===== src/rtl/cordic_gain_corrector.sv =====
// Scales raw sign-magnitude CORDIC x/y by the gain-compensation constant K
// using a bit-serial shift-add multiplier, returning rounded two's-complement cos/sin.
//
// state | meaning
// IDLE  | ready for a new x/y pair
// MUL   | one coefficient bit per cycle, LSB first, x and y in parallel
// FINAL | round, apply sign, saturate, register results
// HOLD  | result presented until out_ready
module cordic_gain_corrector #(
  parameter int DATA_W = 12,
  parameter int COEF_W = 12,
  parameter int K_COEF = 2487
) (
  input  logic              clk,
  input  logic              reset,
  input  logic [DATA_W-1:0] x_in,
  input  logic [DATA_W-1:0] y_in,
  input  logic              in_valid,
  output logic              in_ready,
  output logic [DATA_W-1:0] cos_out,
  output logic [DATA_W-1:0] sin_out,
  output logic              out_valid,
  input  logic              out_ready
);

  localparam int MAG_W = DATA_W - 1;
  localparam int ACC_W = MAG_W + COEF_W + 1;
  localparam int CNT_W = (COEF_W > 1) ? $clog2(COEF_W) : 1;

  localparam logic [COEF_W-1:0] K_BITS   = COEF_W'(K_COEF);
  localparam logic [CNT_W-1:0]  CNT_LOAD = CNT_W'(COEF_W - 1);
  localparam logic [ACC_W-1:0]  RND_HALF = ACC_W'(1) << (COEF_W - 1);
  localparam logic [DATA_W-1:0] POS_MAX  = {1'b0, {(DATA_W-1){1'b1}}};
  localparam logic [DATA_W-1:0] NEG_MIN  = {1'b1, {(DATA_W-1){1'b0}}};

  typedef enum logic [1:0] {IDLE, MUL, FINAL, HOLD} state_t;

  state_t             state_q, state_d;
  logic [CNT_W-1:0]   cnt_q, cnt_d;
  logic               sx_q, sx_d, sy_q, sy_d;
  logic [MAG_W-1:0]   mx_q, mx_d, my_q, my_d;
  logic [ACC_W-1:0]   accx_q, accx_d, accy_q, accy_d;
  logic [DATA_W-1:0]  cos_q, cos_d, sin_q, sin_d;
  logic               vld_q, vld_d;

  logic [CNT_W-1:0]   bit_idx;
  logic [ACC_W-1:0]   addx, addy;

  // Round half up, then restore the sign; a magnitude that rounds to zero stays +0.
  function automatic logic [DATA_W-1:0] finish(input logic sign, input logic [ACC_W-1:0] acc);
    logic [ACC_W-1:0]  sum;
    logic [DATA_W-1:0] rnd;
    logic [DATA_W-1:0] res;
    sum = acc + RND_HALF;
    rnd = sum[ACC_W-1:COEF_W];
    if (rnd == '0)
      res = '0;
    else if (!sign)
      res = (rnd > POS_MAX) ? POS_MAX : rnd;
    else
      res = (rnd > NEG_MIN) ? NEG_MIN : (~rnd + 1'b1);
    return res;
  endfunction

  assign bit_idx = CNT_LOAD - cnt_q;
  assign addx    = K_BITS[bit_idx] ? (ACC_W'(mx_q) << bit_idx) : '0;
  assign addy    = K_BITS[bit_idx] ? (ACC_W'(my_q) << bit_idx) : '0;

  always_comb begin
    state_d = state_q;
    cnt_d   = cnt_q;
    sx_d    = sx_q;
    sy_d    = sy_q;
    mx_d    = mx_q;
    my_d    = my_q;
    accx_d  = accx_q;
    accy_d  = accy_q;
    cos_d   = cos_q;
    sin_d   = sin_q;
    vld_d   = vld_q;

    unique case (state_q)
      IDLE: begin
        if (in_valid) begin
          sx_d    = x_in[DATA_W-1];
          sy_d    = y_in[DATA_W-1];
          mx_d    = x_in[MAG_W-1:0];
          my_d    = y_in[MAG_W-1:0];
          accx_d  = '0;
          accy_d  = '0;
          cnt_d   = CNT_LOAD;
          state_d = MUL;
        end
      end
      MUL: begin
        accx_d = accx_q + addx;
        accy_d = accy_q + addy;
        if (cnt_q == '0)
          state_d = FINAL;
        else
          cnt_d = cnt_q - 1'b1;
      end
      FINAL: begin
        cos_d   = finish(sx_q, accx_q);
        sin_d   = finish(sy_q, accy_q);
        vld_d   = 1'b1;
        state_d = HOLD;
      end
      HOLD: begin
        if (out_ready) begin
          vld_d   = 1'b0;
          state_d = IDLE;
        end
      end
      default: state_d = IDLE;
    endcase
  end

  always_ff @(posedge clk or negedge reset) begin
    if (!reset) begin
      state_q <= IDLE;
      cnt_q   <= '0;
      sx_q    <= 1'b0;
      sy_q    <= 1'b0;
      mx_q    <= '0;
      my_q    <= '0;
      accx_q  <= '0;
      accy_q  <= '0;
      cos_q   <= '0;
      sin_q   <= '0;
      vld_q   <= 1'b0;
    end else begin
      state_q <= state_d;
      cnt_q   <= cnt_d;
      sx_q    <= sx_d;
      sy_q    <= sy_d;
      mx_q    <= mx_d;
      my_q    <= my_d;
      accx_q  <= accx_d;
      accy_q  <= accy_d;
      cos_q   <= cos_d;
      sin_q   <= sin_d;
      vld_q   <= vld_d;
    end
  end

  assign in_ready  = (state_q == IDLE);
  assign cos_out   = cos_q;
  assign sin_out   = sin_q;
  assign out_valid = vld_q;

endmodule

===== config.mk =====
export PLATFORM = asap7
export DESIGN_NAME = cordic_gain_corrector
export DESIGN_NICKNAME = d
export VERILOG_FILES = /design/src/rtl/cordic_gain_corrector.sv
export SDC_FILE = /design/constraint.sdc
export NUM_CORES = 1
export LEC_CHECK = 0
export CORE_AREA = 1.2 1.2 24.4 24.6
export CORNER = WC
export CTS_BUF_LIST = BUFx4_ASAP7_75t_R
export DETAILED_ROUTE_END_ITERATION = 10
export DIE_AREA = 0 0 25.6 25.8
export DONT_BUFFER_PORTS = 1
export PLACE_DENSITY_LB_ADDON = 0.2
export SLEW_MARGIN = 20
export SYNTH_ARGS = -nofsm -noshare
export SYNTH_HDL_FRONTEND = slang
export SYNTH_SLANG_ARGS = --single-unit

===== constraint.sdc =====
# times in ps, capacitances in fF
create_clock -name clk -period 1090 [get_ports clk]
set_input_delay 54.5 -clock clk [delete_from_list [all_inputs] [get_ports clk]]
set_output_delay 54.5 -clock clk [all_outputs]
set_load 1 [all_outputs]

==> results of run 1 <==
==> routing by layer <==
metal | wire length (um) | track usage | up-vias
M5 | 33 | 0.0103 | 0
M6 | 0 | 0 | 0
M7 | 0 | 0 | -
M3 | 1850 | 0.135 | 503
M1 | - | - | 4703
M2 | 1850 | 0.190 | 7182
M4 | 244 | 0.0163 | 23
==> flip-flops by register name, summed over array words and instances, names as in the netlist, 2 cells and up <==
register  cells
accx_q       24
accy_q       24
cos_out      12
sin_out      12
mx_q         11
my_q         11
cnt_q         4
state_q       2
==> area by class of cell <==
| type | instances | area [um2] | area share |
|---|---|---|---|
| Clock buffer | 9 | 0.919 | 0.00532 |
| Clock inverter | 7 | 0.802 | 0.00465 |
| Inverter | 121 | 5.34 | 0.0309 |
| Multi-Input combinational cell | 968 | 108 | 0.627 |
| Sequential cell | 103 | 39.0 | 0.226 |
| Tap cell | 172 | 5.02 | 0.0291 |
| Tie cell | 103 | 4.51 | 0.0261 |
| Timing Repair Buffer | 103 | 8.79 | 0.0509 |
==> kinds of logic (layout without fill, tap and decap cells) <==
family                     Yosys count  after routing  synth area share
and+or+nand+nor                    397            397             0.228
buffers and inverters              206            240            0.0790
AOI/OAI and AO/OA                  455            455             0.335
other                                1            103          0.000274
adders and majority gates           27             27            0.0240
xor gates and xnor gates            89             89            0.0894
DFF                                103            103             0.244
==> cells in the final DEF (no fill, tap or decap), drive strengths merged, types with 3 or more instances in the layout <==
cell	count
AND2	78
AND3	69
AND4	17
AND5	5
AO21	136
AO211	14
AO221	24
AO222	5
AO31	5
AO32	19
AOI21	19
AOI211	9
AOI22	3
BUF	112
DFFASRHQN	103
FA	4
INV	127
MAJ	23
NAND2	68
NAND3	11
NOR2	52
NOR3	3
OA21	69
OA211	75
OA22	4
OA31	9
OAI21	50
OAI22	6
OR2	38
OR3	46
OR4	7
OR5	3
TIEHI	103
XNOR2	68
XOR2	21
==> worst max-delay path, delay by kind of cell, from the launching register on <==
kind | cells | cell delay [ps]
AND/OR/NAND/NOR | 7 | 406
AO/OA/AOI/OAI | 4 | 173
flip-flops | 1 | 138
XOR/XNOR | 2 | 131
buffers and inverters | 1 | 85
==> stage by stage <==
stage | util | setup slack (ps) | std cells | area (um2) | hold WS [ps]
final | 0.322 | 119 | 1586 | 173 | 14.0
after global routing | 0.322 | 95.5 | 1586 | 173 | 5.17
after global placement | 0.304 | 143 | 1482 | 163 | 31.6
after detailed placement | 0.305 | 133 | 1484 | 164 | 31.5
after CTS | 0.319 | 124 | 1580 | 171 | 6.93
after floorplan | - | 163 | 1380 | 164 | 26.3
==> path summary, 6_finish.rpt <==
path | cells after the start | to | slack [ps] | from
max in group asynchronous | 5 | accx_q[10] | 928 | reset
min in group clk | 4 | state_q[1] | 21 | out_ready
hold reg to reg | 1 | cos_out[11] | 82 | cos_out[11]
hold / removal | 4 | accx_q[21] | 14 | reset
setup reg to reg | 14 | accy_q[19] | 119 | cnt_q[0]
setup / recovery | 14 | accy_q[19] | 119 | cnt_q[0]
==> run summary, run 1 <==
Ys Warns -> 1
DIE WIDTH -> 25.6 um
Dominant synthesized flop cell -> DFFASRHQNx1
WL/cell -> 2.50 um
Vias in the first global route -> 10900
Buffers added on ports -> 0
# Post-CTS Setup Buffers -> 0
Post-synthesis cell area -> 160 um2
Starting Density -> 0.298
Final GP Congestion -> 0.569
Slowest cell on the critical path -> DFFASRHQNx1
Final ANT Viol Nets -> 0
# IOs -> 54
Synth Register Bits -> 103
CTS buffer count -> 9
Clock Sinks -> 103
Slowest stage delay, CP -> 138 ps
Clock latency on the worst-skew pair -> 109 ps
Worst EP arrival -> 1052 ps
Distinct cell type count after synthesis -> 50
Final nets -> 1441
Avg Inst Size Synth -> 0.125 um2
Worst-path fanout max -> 31
Top cells by area, synth -> DFFASRHQNx1 24%, AO21x1 7.2%, XNOR2x2 6.7%
DIE AREA -> 660 um2
Clock slew at reported path FFs -> 51 ps
Post-synth ARST share -> 1.00
Register area share after synthesis -> 0.244
Hold Vio Cnt, Final -> 0
Htree depth -> 3
Routed WL -> 3970 um
Vias per cell -> 7.83
Area Growth Syn to Fin -> 7.95%
CTS root buf -> BUFx4
Final period util -> 0.891
First-pass GRT wire length -> 6060 um
Row count -> 86
# fillers -> 2585
DIE HEIGHT -> 25.8 um
Setup-failing EPs final -> 0
Largest area contributor in the netlist -> DFFASRHQNx1
Total core area -> 537 um2
Share of cells above drive strength 1 -> 0.383
RSZ-0062 raised after global routing -> no
Top cell type's share of synthesized area -> 0.244
N_diodes -> 0
Starting DRT DRC Count -> 319
DRT Pass-1 Iters -> 4
Final HPWL DP -> 2950 um
Fmax -> 1030 MHz
Most frequent cell after synthesis -> AO21x1
Pin count of the biggest net entering global routing -> 82
GRT Util Overall -> 0.0721
Worst Tran Pin Value -> 195 ps
CTS tree -> built
Hold_buf cts -> 80
Max Buffers Root-to-Sink -> 2
Req. time, crit path -> 1171 ps
Min-Delay Path Class -> input port to async pin
Final min period -> 971 ps
Post-synth top cells -> 132 x AO21x1, 118 x INVx1, 103 x DFFASRHQNx1
Post-Synthesis Cells -> 1278
Via count -> 12400
Type of origin of the critical path -> register
Final Skew -> 8.63 ps
Worst-path cell chain -> BUFx3 > NAND2x1 > OR3x1 > AND3x2 > AO32x1 > XNOR2x2 > AND2x2 > OA21x2 > AND2x2 > OR5x1 > NAND2x1 > XNOR2x2 > OAI21x1 > AO21x2
Final TNS setup -> 0 ps
Final Max Slew Viols -> 0
# DRC -> 0
Status -> completed
Slew HR -> 0.390
Endpoint class of the critical path -> register
Grt ovf -> 0
Kind of critical path -> register to register
Max Cap Viol -> 0
Power of run 1 is not shown: default switching activity piles up to over one toggle a cycle in this logic, so the estimate is an artifact.
==> run 2, diff against run 1 <==
CORE_AREA = 0.5 0.5 23.7 23.9   (was 1.2 1.2 24.4 24.6)
DIE_AREA = 0 0 24.2 24.4   (was 0 0 25.6 25.8)
==> run summary, run 2 (synthesized netlist as in run 1, its figures left out) <==
Status -> completed (unchanged)
Worst EP arrival -> 1103 ps (was 1052 ps)
Final Skew -> 11.8 ps (was 8.63 ps)
Final period util -> 0.934 (was 0.891)
Largest registers -> accx_q (24), accy_q (24) (unchanged)
Starting DRT DRC Count -> 388 (was 319)
# IOs -> 54 (unchanged)
Max Cap Viol -> 0 (unchanged)
Final ANT Viol Nets -> 0 (unchanged)
M2 Wirelength -> 1800 um (was 1850 um)
Grt ovf -> 0 (unchanged)
Min-Delay Path Class -> input port to register (was input port to async pin)
Worst Tran Pin Value -> 255 ps (was 195 ps)
Clock latency on the worst-skew pair -> 114 ps (was 109 ps)
Hold Path Depth -> 4
First-pass GRT wire length -> 6060 um (about the same)
Hold_buf cts -> 81 (was 80)
Area Growth Syn to Fin -> 7.45% (was 7.95%)
Htree depth -> 3 (unchanged)
DRT Pass-1 Iters -> 4 (unchanged)
Final GP Congestion -> 0.599 (was 0.569)
Slew HR -> 0.204 (was 0.390)
Pin count of the biggest net entering global routing -> 79 (was 82)
WL/cell -> 2.49 um (was 2.50 um)
Clock slew at reported path FFs -> 55 ps (was 51 ps)
Type of origin of the critical path -> register (unchanged)
# Post-CTS Setup Buffers -> 0 (unchanged)
Endpoint class of the critical path -> register (unchanged)
DIE WIDTH -> 24.2 um (was 25.6 um)
RSZ-0062 raised after global routing -> no (unchanged)
Starting Density -> 0.298 (unchanged)
Row count -> 86 (unchanged)
Most frequent cells in the layout -> 131 x AO21x1, 118 x INVx1, 103 x DFFASRHQNx1, 103 x TIEHIx1, 96 x BUFx2 (was 131 x AO21x1, 118 x INVx1, 103 x DFFASRHQNx1, 103 x TIEHIx1, 89 x BUFx2)
Final nets -> 1442 (was 1441)
Buffers added on ports -> 0 (unchanged)
DIE AREA -> 590 um2 (was 660 um2)
# DRC -> 0 (unchanged)
Share of cells above drive strength 1 -> 0.384 (was 0.383)
Max Buffers Root-to-Sink -> 2 (unchanged)
Fmax -> 982 MHz (was 1030 MHz)
Routed WL -> 3950 um (was 3970 um)
Hold Vio Cnt, Final -> 0 (unchanged)
CTS buffer count -> 9 (unchanged)
Final HPWL DP -> 2930 um (was 2950 um)
CTS root buf -> BUFx4 (unchanged)
R2r worst-path depth -> 14 (unchanged)
Commonest non-fill, non-tap cell in the layout -> AO21x1 (unchanged)
Final min period -> 1018 ps (was 971 ps)
Vias per cell -> 7.82 (was 7.83)
CTS tree -> built (unchanged)
Final WS setup -> 71.8 ps (was 119 ps)
Clock Sinks -> 103 (unchanged)
Final Max Slew Viols -> 0 (unchanged)
Kind of critical path -> register to register (unchanged)
M4 WL -> 258 um (was 244 um)
Total core area -> 537 um2 (unchanged)
Worst slack, placed -> 86.6 ps (was 133 ps)
Vias in the first global route -> 11000 (was 10900)
Via count -> 12400 (about the same)
DIE HEIGHT -> 24.4 um (was 25.8 um)
M3 routed WL -> 1850 um (about the same)
GRT Util Overall -> 0.0818 (was 0.0721)
N_diodes -> 0 (unchanged)
Setup-failing EPs final -> 0 (unchanged)
Worst-path fanout max -> 38 (was 31)
Final TNS setup -> 0 ps (unchanged)
Req. time, crit path -> 1174 ps (was 1171 ps)
==> run 2: cell types whose count changed in the layout (fill, tap and decap cells not counted), sizes merged <==
cell  previous run  this run
BUF            112       113
==> run 2: path summary, 6_finish.rpt <==
path / from / end / slack (ps)
worst max-delay path: cnt_q[0] / accy_q[19] / 72
worst min-delay path: out_ready / state_q[1] / 18
worst max register to register: cnt_q[0] / accy_q[19] / 72
worst min register to register: cos_out[5] / cos_out[5] / 81
max in group asynchronous: reset / sin_out[4] / 940
min in group asynchronous: reset / accy_q[22] / 20
==> run 2: final cells by class <==
class,instances,area (um2)
timing repair buffer,104,7.99
multi-input combinational,968,108
sequential,103,39.0
clock buffer,9,0.919
fill,2570,365
tie,103,4.51
inverter,121,5.34
tap,172,5.02
clock inverter,7,0.802
==> run 2: worst max-delay path, cell delays in order (launching register included) <==
cell and delay (ps):
DFFASRHQNx1 167, BUFx5 100, NAND2x1 47, OR3x1 63, AND3x2 115, AO32x1 83, XNOR2x2 67, AND2x2 34
OA21x2 35, AND2x2 31, OR5x1 80, NAND2x1 38, XNOR2x2 63, OAI21x1 18, AO21x2 38
==> run 2: through the flow <==
step                      cells  utilization  cell area [um2]  hold slack [ps]
after global routing       1587        0.320              172             5.14
final                      1587        0.320              172             17.8
after CTS                  1585        0.320              172             9.22
after detailed placement   1488        0.305              164             31.3
after global placement     1488        0.305              164             31.2
after floorplan            1380            -              164             26.3
==> run 2: per-layer routing <==
layer / track usage / share of wire / vias up
M1: - / - / 4705
M2: 0.209 / 0.46 / 7145
M3: 0.157 / 0.47 / 535
M4: 0.0196 / 0.065 / 28
M5: 0.0136 / 0.012 / 0
M6: 0 / 0 / 0
M7: 0 / 0 / -
Power of run 2 is left out for the same reason.
==> run 3, diff against run 2 <==
ABC_AREA = 1   (was not set)
CORE_AREA = 0.5 0.5 23.8 24   (was 0.5 0.5 23.7 23.9)
DIE_AREA = 0 0 24.3 24.5   (was 0 0 24.2 24.4)
SLEW_MARGIN = not set   (was 20)
==> run summary, run 3 <==
Max VDD drop -> 1.21 mV
Share of cells above drive strength 1 -> 0.217 (was 0.384)
DIE AREA -> 595 um2 (was 590 um2)
R2r worst-path depth -> 14 (unchanged)
# DRC -> 0 (unchanged)
Worst-path fanout max -> 18 (was 38)
GRT Util Overall -> 0.0744 (was 0.0818)
Distinct cell type count after synthesis -> 38 (was 50)
DIE HEIGHT -> 24.5 um (was 24.4 um)
Routed WL -> 3530 um (was 3950 um)
N_diodes -> 0 (unchanged)
Slowest cell on the critical path -> DFFASRHQNx1 (unchanged)
Hold_buf cts -> 79 (was 81)
Final nets -> 1517 (was 1442)
Pin count of the biggest net entering global routing -> 104 (was 79)
Via count -> 11300 (was 12400)
Pwr/cell area -> 5360 nW/um2
Reg-to-Reg End -> accx_q[22] (was accy_q[19])
Final Max Slew Viols -> 0 (unchanged)
Reg-to-reg startpoint -> cnt_q[3] (was cnt_q[0])
Seq pwr share -> 0.191
Clock slew at reported path FFs -> 49 ps (was 55 ps)
Final GP Congestion -> 0.563 (was 0.599)
First-pass GRT wire length -> 5540 um (was 6060 um)
Buffers added on ports -> 0 (unchanged)
Row count -> 86 (unchanged)
Commonest non-fill, non-tap cell in the layout -> INVx1 (was AO21x1)
Clock latency on the worst-skew pair -> 109 ps (was 114 ps)
Final TNS setup -> 0 ps (unchanged)
Most frequent cells in the layout -> 177 x INVx1, 169 x NOR2x1, 165 x OAI21x1 (was 131 x AO21x1, 118 x INVx1, 103 x DFFASRHQNx1, 103 x TIEHIx1, 96 x BUFx2)
Fmax -> 1130 MHz (was 982 MHz)
CP dominant cell by count -> OAI21x1
Area Growth Syn to Fin -> 7.56% (was 7.45%)
Final ANT Viol Nets -> 0 (unchanged)
Final HPWL DP -> 2740 um (was 2930 um)
Register area share after synthesis -> 0.243 (was 0.244)
Top cell type's share of synthesized area -> 0.243 (was 0.244)
Max Cap Viol -> 0 (unchanged)
Post-synth top cells -> 179 x INVx1, 169 x NOR2x1, 165 x OAI21x1 (was 132 x AO21x1, 118 x INVx1, 103 x DFFASRHQNx1)
CTS tree -> built (unchanged)
Post-Synthesis Cells -> 1343 (was 1278)
Synth Register Bits -> 103 (unchanged)
WL/cell -> 2.13 um (was 2.49 um)
Endpoint class of the critical path -> register (unchanged)
Worst EP arrival -> 962 ps (was 1103 ps)
# Post-CTS Setup Buffers -> 0 (unchanged)
Crit path capture -> accx_q[22] (was accy_q[19])
DRT Pass-1 Iters -> 6 (was 4)
Vias per cell -> 6.81 (was 7.82)
Slowest stage delay, CP -> 177 ps (was 167 ps)
Slew HR -> 0.209 (was 0.204)
Top cells by area, synth -> DFFASRHQNx1 24%, OAI21x1 12%, NOR2x1 9.2% (was DFFASRHQNx1 24%, AO21x1 7.2%, XNOR2x2 6.7%)
Clock Power Share -> 0.047
CTS buffer count -> 9 (unchanged)
Leakage -> 1760 nW
# IOs -> 54 (unchanged)
Hold Vio Cnt, Final -> 0 (unchanged)
CTS root buf -> BUFx4 (unchanged)
Final Skew -> 11.1 ps (was 11.8 ps)
Grt ovf -> 0 (unchanged)
Final period util -> 0.813 (was 0.934)
Total core area -> 539 um2 (was 537 um2)
Worst-path cell chain -> NOR2x2 > NOR2x2 > OAI21x1 > AND2x2 > INVx2 > OAI21x1 > NOR2x1 > NOR2x1 > NAND2x1 > NOR3x1 > OAI21x1 > NAND2x1 > AND2x2 > OAI21x1 (was BUFx5 > NAND2x1 > OR3x1 > AND3x2 > AO32x1 > XNOR2x2 > AND2x2 > OA21x2 > AND2x2 > OR5x1 > NAND2x1 > XNOR2x2 > OAI21x1 > AO21x2)
Largest area contributor in the netlist -> DFFASRHQNx1 (unchanged)
Type of origin of the critical path -> register (unchanged)
Ys Warns -> 1 (unchanged)
Sw power -> 0.488 mW
Worst setup path startpoint -> cnt_q[3] (was cnt_q[0])
Sw Share -> 0.526
Min-Delay Path Class -> input port to register (unchanged)
Vias in the first global route -> 10300 (was 11000)
Final min period -> 886 ps (was 1018 ps)
Htree depth -> 3 (unchanged)
Max Buffers Root-to-Sink -> 2 (unchanged)
Avg Inst Size Synth -> 0.120 um2 (was 0.125 um2)
Logic gate share of total power -> 0.762
Flop2flop setup slack -> 204 ps (was 72 ps)
RSZ-0062 raised after global routing -> no (unchanged)
Most frequent cell after synthesis -> INVx1 (was AO21x1)
# fillers -> 2644 (was 2570)
Post-synthesis cell area -> 161 um2 (was 160 um2)
Final core utilization -> 0.321 (was 0.320)
Status -> completed (unchanged)
Setup-failing EPs final -> 0 (unchanged)
Internal Power -> 0.437 mW
Req. time, crit path -> 1166 ps (was 1174 ps)
Kind of critical path -> register to register (unchanged)
Largest registers -> accx_q (24), accy_q (24) (unchanged)
Starting Density -> 0.298 (about the same)
Worst Tran Pin Value -> 253 ps (was 255 ps)
Post-synth ARST share -> 1.00 (unchanged)
Clock Sinks -> 103 (unchanged)
Dominant synthesized flop cell -> DFFASRHQNx1 (unchanged)
Starting DRT DRC Count -> 155 (was 388)
DIE WIDTH -> 24.3 um (was 24.2 um)
[run 3: layout make-up]
type	count	area, um2	area share
tie	103	4.51	0.0261
clock inverter	5	0.321	0.00186
inverter	186	8.30	0.0480
clock buffer	9	0.919	0.00531
sequential	103	39.0	0.226
tap	172	5.02	0.0290
multi-input combinational	987	108	0.623
timing repair buffer	95	7.07	0.0409
[run 3: power by group through the flow]
| stage | logic [mW] | clock network (mW) | registers [mW] |
|---|---|---|---|
| 6_report | 0.707 | 0.0436 | 0.177 |
| 2_1_floorplan | 0.655 | 0 | 0.167 |
| 3_5_place_dp | 0.694 | 0 | 0.180 |
| 5_1_grt | 0.749 | 0.0483 | 0.181 |
| 4_1_cts | 0.713 | 0.0454 | 0.178 |
| 3_3_place_gp | 0.692 | 0 | 0.180 |
[run 3: worst max-delay path, delay by kind of cell (launching register included)]
kind,cells,cell delay [ps]
AOI/OAI and AO/OA,4,124
buffers and inverters,1,57
DFF,1,177
and+or+nand+nor,9,489
[run 3: worst min path at each step]
| stage | startpoint | to | slack [ps] | depth (start not counted) |
|---|---|---|---|---|
| 2_1_floorplan | reset | accx_q[0] | 26 | 0 |
| 3_3_place_gp | reset | sin_out[1] | 31 | 0 |
| 3_5_place_dp | reset | sin_out[1] | 31 | 0 |
| 4_1_cts | reset | accy_q[12] | 0.6 | 2 |
| 5_1_grt | in_valid | cnt_q[3] | 6 | 2 |
| 6_report | in_valid | cnt_q[3] | 14 | 2 |
[run 3: layer usage]
layer  global-route usage  routed length [um]  vias up
M6                      0                   0        0
M1                      -                   -     4532
M5                 0.0107                  32        0
M3                  0.141                1650      328
M4                 0.0140                 164       18
M7                      0                   0        -
M2                  0.196                1680     6425
[run 3: through the flow]
step | std cells | power (mW) | instance area, um2 | worst slack (ps) | hold WS (ps)
2_1_floorplan | 1445 | 0.822 | 165 | 343 | 26.3
3_3_place_gp | 1566 | 0.872 | 166 | 220 | 30.8
3_5_place_dp | 1566 | 0.874 | 166 | 210 | 30.7
4_1_cts | 1659 | 0.936 | 173 | 207 | 0.550
5_1_grt | 1660 | 0.978 | 173 | 160 | 5.62
6_report | 1660 | 0.927 | 173 | 204 | 14.2
[run 3: cells by family (layout without fill, tap and decap cells)]
| logic type | Yosys count | count (layout) | share of synthesized area |
|---|---|---|---|
| and+or+nand+nor | 435 | 435 | 0.251 |
| DFF | 103 | 103 | 0.243 |
| AOI/OAI and AO/OA | 446 | 446 | 0.314 |
| other | 1 | 103 | 0.000272 |
| xor gates and xnor gates | 96 | 96 | 0.0958 |
| adders and majority gates | 10 | 10 | 0.00998 |
| buffers and inverters | 252 | 295 | 0.0867 |
Power figures use the tool's default switching activity.
